### config.mk
export PLATFORM = ihp-sg13g2
export DESIGN_NAME = mux_scan_ctrl
export DESIGN_NICKNAME = d
export VERILOG_FILES = /design/src/rtl/mux_scan_ctrl.sv
export SDC_FILE = /design/constraint.sdc
export NUM_CORES = 1
export LEC_CHECK = 0
export BUFFER_PORTS_ARGS = -buffer_cell sg13g2_buf_2
export CORE_AREA = 18 18 81 84
export DETAILED_ROUTE_END_ITERATION = 8
export DIE_AREA = 0 0 99 102
export GPL_TIMING_DRIVEN = 0
export PLACE_DENSITY_LB_ADDON = 0.12
export SLEW_MARGIN = 20
export SYNTH_ARGS = -nofsm -noshare
export SYNTH_HDL_FRONTEND = slang
export SYNTH_SLANG_ARGS = --single-unit
export TNS_END_PERCENT = 5
### constraint.sdc
create_clock -name clk -period 1.1 [get_ports clk]
set_input_delay 0.11 -clock clk [delete_from_list [all_inputs] [get_ports clk]]
set_output_delay 0.11 -clock clk [all_outputs]
set_load 0.05 [all_outputs]
### src/rtl/mux_scan_ctrl.sv
// Serializes an N-bit word onto an Nx1 mux by stepping its select
// LSB-first, DIV clocks per select value, with gapless reload.
module mux_scan_ctrl #(
  parameter int N   = 8,
  parameter int SEL = 3,
  parameter int DIV = 1
) (
  input  logic           clk,
  input  logic           rst,
  input  logic [N-1:0]   in_data,
  input  logic           in_valid,
  output logic           in_ready,
  output logic [N-1:0]   mux_a,
  output logic [SEL-1:0] mux_s,
  output logic           bit_valid,
  output logic           bit_last,
  output logic           busy
);

  if (N > (1 << SEL)) begin : g_bad_sel
    $error("mux_scan_ctrl: N exceeds 2**SEL");
  end
  if (DIV < 1) begin : g_bad_div
    $error("mux_scan_ctrl: DIV must be >= 1");
  end

  typedef enum logic {IDLE, SHIFT} state_t;

  localparam logic [SEL-1:0] S_LAST = SEL'(N - 1);

  state_t         state_q, state_d;
  logic [N-1:0]   mux_a_q, mux_a_d;
  logic [SEL-1:0] mux_s_q, mux_s_d;
  logic           end_bit;
  logic           end_word;
  logic           accept;
  logic           shifting;

  assign shifting = (state_q == SHIFT);
  assign end_word = shifting && end_bit && (mux_s_q == S_LAST);
  assign in_ready = !rst && (!shifting || end_word);
  assign accept   = in_valid && in_ready;

  if (DIV > 1) begin : g_div
    localparam int DW = $clog2(DIV);
    logic [DW-1:0] div_cnt_q, div_cnt_d;

    assign end_bit = (div_cnt_q == DW'(DIV - 1));

    // Counter rests at zero outside SHIFT and after each bit period.
    always_comb begin
      div_cnt_d = '0;
      if (shifting && !end_bit)
        div_cnt_d = div_cnt_q + DW'(1);
    end

    always_ff @(posedge clk or posedge rst) begin
      if (rst) div_cnt_q <= '0;
      else     div_cnt_q <= div_cnt_d;
    end
  end else begin : g_nodiv
    assign end_bit = 1'b1;
  end

  always_comb begin
    state_d = state_q;
    mux_a_d = mux_a_q;
    mux_s_d = mux_s_q;
    if (accept) begin
      mux_a_d = in_data;
      mux_s_d = '0;
      state_d = SHIFT;
    end else if (shifting && end_bit) begin
      if (mux_s_q != S_LAST)
        mux_s_d = mux_s_q + SEL'(1);
      else
        state_d = IDLE;
    end
  end

  always_ff @(posedge clk or posedge rst) begin
    if (rst) begin
      state_q <= IDLE;
      mux_a_q <= '0;
      mux_s_q <= '0;
    end else begin
      state_q <= state_d;
      mux_a_q <= mux_a_d;
      mux_s_q <= mux_s_d;
    end
  end

  assign mux_a     = mux_a_q;
  assign mux_s     = mux_s_q;
  assign bit_valid = shifting;
  assign bit_last  = shifting && (mux_s_q == S_LAST);
  assign busy      = shifting;

endmodule
; Word level (Yosys, flattened, before mapping)
; Index checks and enable logic that the tools add are counted.
[totals]
mem_bits_ro = 0
mem_count = 0
input_bits = 11
ram_bits = 0
latch_bits = 0
word_cells = 21
reg_bits = 12
output_inout_bits = 15
[classes]
n_reduce_logical = 9
eq_ne = 2
n_div = 0
n_shift = 0
mux = 6
addsub = 1
bitwise_logic = 0
n_lt_le_gt_ge = 0
mul = 0
[op_table]
columns = op, count
row1 = $mux 3, 3
row2 = $reduce_bool 2->1, 2
row3 = $add 3x1->3 const B, 1
row4 = $eq 3x3->1 const B, 1
row5 = $logic_and 1x1->1, 3
row6 = $mux 1, 3
row7 = $ne 3x3->1 const B, 1
row8 = $logic_not 1->1, 2
row9 = $reduce_and 2->1, 1
row10 = $logic_or 1x1->1, 1

; Longest topological paths before layout
; Gate-level depths: netlist (run 1).
[logic_depth]
word_depth = 7
mapped_depth = 4
depth_no_buf = 3

; Worst setup path before layout (run 1)
; Ideal clock, no wire load.
[synth_path]
kind = reg-to-reg
start = reg mux_s_q[0], in the netlist mux_s[0]
end = reg mux_a_q[0], in the netlist mux_a[0]
setup_time_ns = 0.123
t_required_ns = 0.977
path_stages_with_launch = 5
setup_slack_ns = 0.056
arrival_ns = 0.921
path_buffers = 1
synth_period_minus_slack_ns = 1.044
cell_sequence = dfrbpq_1 -> nand3_1 -> a21oi_2 -> buf_8 -> mux2_1
[synth_via]
elab_chain_cells = 5
[synth_lines]
columns = item, line
row1 = "start, declared", 33  ; logic [SEL-1:0] mux_s_q, mux_s_d;
row2 = "start signal, assigned", 89  ; mux_s_q <= mux_s_d;
row3 = $eq 3x3->1, 40  ; assign end_word = shifting && end_bit && (mux_s_q == S_LAST);
row4 = $logic_and 1x1->1, 40
row5 = $logic_or 1x1->1, 41  ; assign in_ready = !rst && (!shifting || end_word);
row6 = $logic_and 1x1->1, 41
row7 = $logic_and 1x1->1, 42  ; assign accept = in_valid && in_ready;
row8 = "end signal, assigned", 88  ; mux_a_q <= mux_a_d;
row9 = "end, declared", 32  ; logic [N-1:0] mux_a_q, mux_a_d;
; Every way passes these cells.
; A chain may end at the register's enable or synchronous reset.

; Worst setup path in the final report (run 1)
[layout_path]
start = reg state_q, in the netlist bit_valid
end = reg mux_a_q[3], in the netlist mux_a[3]
[layout_via]
elab_chain_cells = 4
word_cells_on_any_way = 5
cone_classes = reduce/logical: 5
[layout_lines]
columns = item, line
row1 = "start, declared", 31  ; state_t state_q, state_d;
row2 = "start signal, assigned", 87  ; state_q <= state_d;
row3 = $logic_not 1->1 or $logic_and 1x1->1 (tied branches), "41, 40"
row4 = $logic_or 1x1->1 (*), 41
row5 = $logic_and 1x1->1 (*), 41
row6 = $logic_and 1x1->1 (*), 42
; Mark *: on every way between the ends. The rest lies on a longest branch, timed or not.

==> results of run 1 <==
==> power by group through the flow <==
stage	clock network, W	registers [W]	logic (W)
final	0.000143	0.000996	0.000937
after global routing	0.000167	0.00102	0.000990
after CTS	0.000147	0.000991	0.000948
after detailed placement	0	0.00100	0.000940
after global placement	0	0.00102	0.000910
after floorplan	0	0.00135	0.000300
==> worst max path at each step <==
stage | startpoint | to
after CTS | mux_s[0] | mux_a[3]
after detailed placement | mux_s[0] | mux_a[3]
after global routing | mux_s[1] | mux_a[3]
after global placement | mux_s[0] | mux_a[3]
after floorplan | mux_s[0] | mux_a[0]
final | bit_valid | mux_a[3]
==> Yosys cell counts <==
library cell / n
mux2_1: 7
nand2b_1: 1
mux2_2: 2
inv_1: 3
buf_1: 1
nand2_1: 2
a21oi_2: 1
buf_8: 1
a21oi_1: 3
dfrbpq_1: 12
a22oi_1: 1
nand3_1: 2
nor3_1: 2
nor2_1: 1
a21o_1: 1
==> cell type report <==
| type | instances | area (um^2) | area share (%) |
|---|---|---|---|
| buffer | 2 | 30.84 | 2.504 |
| sequential | 12 | 593.3 | 48.16 |
| clock buffer | 3 | 27.22 | 2.209 |
| inverter | 3 | 16.33 | 1.325 |
| multi-input combinational | 23 | 299.4 | 24.30 |
| timing repair buffer | 30 | 264.9 | 21.50 |
==> worst reg2reg max path: stages (launching register included) <==
cell and delay (ns):
dfrbpq_1 0.21, buf_1 0.14, a21oi_2 0.13, buf_8 0.10, buf_2 0.14, mux2_1 0.18
==> registers in the layout (all words and copies together), names as in the netlist <==
register and flops:
bit_valid 1, mux_s 3, mux_a 8
==> kinds of logic after synthesis <==
group | after synthesis | share of synthesized area [%]
flops | 12 | 62.92
mux | 9 | 17.86
simple gates | 8 | 7.185
compound gates | 6 | 6.987
buf+inv | 5 | 5.049
==> stage by stage <==
step           hold slack [ns]  setup slack, ns
6_report                0.1281          0.08897
3_3_place_gp            0.3008           0.1412
2_1_floorplan           0.2391          0.05555
5_1_grt                 0.1077          0.01096
4_1_cts                 0.1254         0.007054
3_5_place_dp            0.3037          -0.1176
==> what timing repair did <==
action	in CTS	in global routing
endpoints found under the setup margin	7	6
setup buffers	1	0
gates resized for setup	1	3
pin swaps	1	1
==> layer usage <==
| metal | up-vias | GRT usage [%] | routed length (um) |
|---|---|---|---|
| Metal1 | 215 | - | - |
| Metal2 | 178 | 6.112 | 905 |
| Metal3 | 0 | 5.054 | 1035 |
| Metal4 | 0 | 0 | 0 |
| Metal5 | - | 0 | 0 |
==> metrics.csv, run 1 <==
stage,metric,value,unit
cts,H-tree Lvls,1,
global_route,largest net degree at the start of global routing,9,
floorplan,Well Taps,0,
synthesis,Avg Inst Size Synth,23.36,um^2
worst_setup_path,CP top delay family,buffers and inverters,
sta,# setup viols final,0,
floorplan,io pins,26,
global_route,initial antenna violation count,0,
synthesis,Post-Syn Area,934.4,um^2
power_and_ir_drop,Pleak,178.4,nW
synthesis,area share of the largest cell type after synthesis,62.92,%
power_and_ir_drop,Flop pwr share,48.0,%
min_path,Hold Path Depth,2,
sta,Fin. Hold Viols,0,
synthesis,Synth area leader,dfrbpq_1,
finish,non-filler cells in the finished layout,73,
floorplan,CORE AREA,0.004010,mm^2
worst_setup_path,Crit. End Element,flop,
sta,max-fanout violation count,0,
finish,"commonest non-fill, non-tap cell in the layout",buf_2,
synthesis,number of library cell types mapped by synthesis,15,
worst_setup_path,WP depth,5,
detailed_routing,number of vias per cell,5.384,
worst_setup_path,Worst EP arrival,1.07,ns
min_path,end point of the worst hold path,mux_a[4],
power_and_ir_drop,combinational fraction of design power,45.1,%
outcome,status,"complete, no violations",
power_and_ir_drop,Max rail drop VDD,3.761,mV
synthesis,Post-Syn Nets,51,
synthesis,Synth Instances,40,
finish,Synth-to-Final Area Change,31.84,%
worst_setup_path,R2R Setup Slk,0.09,ns
min_path,hold_sp,in_data[4],
global_route,vias in the first global route,456,
floorplan,chip width,99,um
worst_setup_path,element type at the critical path start,flop,
sta,worst slew pin tran,0.2329,ns
finish,NumNets Final,86,
power_and_ir_drop,Clock power frac,6.9,%
power_and_ir_drop,internal power,0.001280,W
cts,CTS sink count,12,
synthesis,Ys Warns,1,
power_and_ir_drop,sw power,0.0007957,W
floorplan,die span in y,102,um
finish,Final Util,30.72,%
sta,Slew Limit Fails,0,
detailed_routing,wire per inst,26.58,um
place,RD Place Congestion,0.4904,
synthesis,Area contributors post-synth,"dfrbpq_1 (63%), mux2_1 (14%), mux2_2 (4.3%)",
cts,CTS tree,done,
place,DP HPWL,1.575,mm
worst_setup_path,Worst path slowest cell,dfrbpq_1,
worst_setup_path,CP required,1.16,ns
synthesis,post-synthesis register bit count,12,
detailed_routing,Pre-antenna DRT Iters,2,
global_route,gr usage total,2.774,%
power_and_ir_drop,Final Power,0.002076,W
detailed_routing,drt initial violations,21,
sta,maximum clock frequency,0.9891,GHz
min_path,hold crit path type,in2reg,
finish,most frequent cells in the layout,"buf_2 (29), dfrbpq_1 (9), mux2_1 (7)",
worst_setup_path,Buffers & Inverters on Critical Path,3,
detailed_routing,WL final,1.940,mm
cts,Worst-path clk slew,0.07,ns
worst_setup_path,crit-path max FO,8,
worst_setup_path,critical-path cell list,"buf_1, a21oi_2, buf_8, buf_2, mux2_1",
sta,fin crit period,1.011,ns
worst_setup_path,critical path class,reg2reg,
detailed_routing,DRC,0,
sta,setup skew after layout,0.002505,ns
finish,# fillers,279,
sta,RSZ-0062 raised after global routing,no,
floorplan,Std-Cell Rows,17,
place,Placed Cells,69,
floorplan,die area,0.01010,mm^2
finish,final instance area,0.001232,mm^2
worst_setup_path,FF-to-FF Start,bit_valid,
place,Port Buffers,25,
finish,share of cells above drive strength 1,49.32,%
flow_run,maxcap violations,0,
global_route,gr ovfl total,0,
worst_setup_path,worst r2r dst,mux_a[3],
power_and_ir_drop,PwrDens,1685,mW/mm^2
cts,Clk Tree Root Cell,buf_2,
sta,TNS Setup,0,ns
cts,Worst-Skew Late Latency,0.17,ns
cts,Hold Buf Count CTS,0,
sta,final period utilization,91.91,%
detailed_routing,Via Count,393,
global_route,global-route wire length before repair,2.959,mm
sta,Slew HR,90.71,%
floorplan,starting density of the core,23.30,%
worst_setup_path,reg2reg path depth,5,
finish,Ant. Diodes,0,
detailed_routing,Routed Antenna Nets,0,
cts,Max Buffers Root-to-Sink,2,
synthesis,sequential element share of the synthesized area,62.92,%
worst_setup_path,Max stage delay on crit path,0.21,ns
cts,number of CTS-inserted buffers,3,
power_and_ir_drop,Sw Share,38.32,%
place,post-place instance area,0.001190,mm^2
(Power assumes the default switching activity.)
==> inputs of run 2 (changes only) <==
clock period = 0.8 ns   (was 1.1 ns; I/O delays follow)
==> run 2 against run 1 <==
Net effect: the run now ends with setup timing unresolved; critical path depth is 1 lower; hold slack worse by 0.041 ns; routed wire length is 8.6% higher; clock power is 50% higher; via count is 5.3% higher; total power is 53% higher; final cell count is 11% higher.
==> metrics.csv, run 2 (synthesis results as in run 1) <==
stage,metric,value,unit
worst_setup_path,Worst path slowest cell,dfrbpq_2,
cts,CTS sink count,12,
power_and_ir_drop,PwrDens,2239,mW/mm^2
floorplan,chip width,99,um
sta,Slew HR,90.61,%
global_route,vias in the first global route,474,
finish,final instance area,0.001417,mm^2
worst_setup_path,Worst EP arrival,0.82,ns
cts,CTS tree,done,
finish,Register Area,595.1,um^2
worst_setup_path,Crit. End Element,output port,
detailed_routing,DRC,0,
outcome,failing checks,setup timing,
detailed_routing,Via Count,414,
detailed_routing,Routed Antenna Nets,0,
floorplan,io pins,26,
cts,H-tree Lvls,1,
sta,maximum clock frequency,1.110,GHz
min_path,hold crit path type,in2reg,
global_route,initial antenna violation count,0,
sta,worst slew pin tran,0.2354,ns
sta,Fin. Hold Viols,0,
place,Port Buffers,25,
floorplan,starting density of the core,23.30,%
worst_setup_path,element type at the critical path start,flop,
worst_setup_path,critical path class,reg2out,
sta,setup skew after layout,0.009360,ns
floorplan,die span in y,102,um
finish,"commonest non-fill, non-tap cell in the layout",buf_2,
place,DP HPWL,1.549,mm
finish,share of cells above drive strength 1,58.02,%
detailed_routing,WL final,2.106,mm
global_route,Metal4 Use GR,0,%
place,RD Place Congestion,0.4922,
worst_setup_path,CP required,0.72,ns
detailed_routing,wire per inst,26.00,um
floorplan,die area,0.01010,mm^2
cts,Worst-Skew Late Latency,0.17,ns
outcome,status,finished with violations,
floorplan,Std-Cell Rows,17,
floorplan,Well Taps,0,
finish,Synth-to-Final Area Change,51.65,%
floorplan,CORE AREA,0.004010,mm^2
detailed_routing,drt initial violations,8,
sta,fin crit period,0.9008,ns
cts,Worst-path clk slew,0.08,ns
power_and_ir_drop,Max rail drop VDD,7.169,mV
finish,# fillers,269,
cts,Max Buffers Root-to-Sink,2,
finish,area of the multi-input gates,319.3,um^2
power_and_ir_drop,Pleak,171.0,nW
detailed_routing,Pre-antenna DRT Iters,3,
global_route,gr usage total,2.931,%
worst_setup_path,crit-path max FO,2,
global_route,global-route wire length before repair,3.117,mm
sta,max-fanout violation count,0,
worst_setup_path,Max stage delay on crit path,0.21,ns
finish,Ant. Diodes,0,
cts,number of CTS-inserted buffers,3,
sta,final period utilization,112.6,%
flow_run,maxcap violations,0,
global_route,gr ovfl total,0,
sta,Slew Limit Fails,0,
global_route,GR Util Metal3,4.942,%
global_route,largest net degree at the start of global routing,9,
global_route,Metal2 Use GR,6.958,%
sta,RSZ-0062 raised after global routing,yes,
sta,Final WS setup,-0.1008,ns
place,Place WS,-0.3496,ns
place,post-place instance area,0.001196,mm^2
detailed_routing,number of vias per cell,5.111,
finish,most frequent cells in the layout,"buf_2 (30), dfrbpq_1 (8), mux2_1 (7), buf_1 (7), buf_8 (5)",
global_route,Most Crowded Layer GR,Metal2,
worst_setup_path,critical-path cell list,"nand3_1, buf_2, a21oi_2, buf_8",
sta,# setup viols final,11,
finish,NumNets Final,93,
cts,Clk Tree Root Cell,buf_2,
finish,max reg flops,8,
## run 2: critical path, delay by kind of cell, from the launching register on
kind,cells,cell delay (ns)
compound gates,1,0.08
buf+inv,2,0.23
flops,1,0.21
simple gates,1,0.15
## run 2: repair_timing
| action | in CTS | in global routing |
|---|---|---|
| pin swaps | 3 | 2 |
| gates resized for setup | 13 | 10 |
| setup endpoints to repair | 14 | 13 |
| hold buffers | 0 | 0 |
| setup buffers | 7 | 1 |
## run 2: layer usage
metal | wire length [um] | vias to the layer above | share of wire (%)
Metal5 | 0 | - | 0
Metal4 | 0 | 0 | 0
Metal3 | 1109 | 0 | 53
Metal2 | 996 | 186 | 47
Metal1 | - | 228 | -
## run 2: path summary, 6_finish.rpt
kind / from / end / slack, ns / depth (start not counted)
worst max-delay path: mux_s[1] / in_ready / -0.10 / 4
worst min-delay path: in_data[7] / mux_a[7] / 0.09 / 2
worst max register to register: mux_s[1] / mux_a[0] / -0.09 / 5
worst min register to register: mux_a[1] / mux_a[1] / 0.33 / 1
max in group asynchronous: rst / mux_a[0] / 0.38 / 3
min in group asynchronous: rst / mux_s[0] / 0.32 / 3
## run 2: cell type report
class                      count  share of cell area (%)
inverter                       3                   1.152
timing repair buffer          37                   29.58
clock buffer                   4                   2.433
multi-input combinational     23                   22.54
buffer                         2                   2.305
sequential                    12                   42.00
## run 2: where the power goes
part	switching [W]	total, W	internal [W]
registers	0.000101	0.00134	0.00124
logic	0.000949	0.00162	0.000669
clock network	0.000126	0.000215	0.0000891
total	0.00118	0.00317	0.00200
## run 2: metrics by stage
| stage | hold slack [ns] | setup TNS, ns | instances | total power [W] | utilization (%) |
|---|---|---|---|---|---|
| floorplan | 0.2091 | -1.281 | 40 | 0.002291 | - |
| global placement | 0.2696 | -0.9566 | 65 | 0.002667 | 29.10 |
| detailed placement | 0.2708 | -2.682 | 69 | 0.002684 | 29.82 |
| CTS | 0.07758 | -0.6010 | 80 | 0.003087 | 34.03 |
| global route | 0.06563 | -1.126 | 81 | 0.003318 | 35.34 |
| finish | 0.08717 | -0.6746 | 81 | 0.003173 | 35.34 |
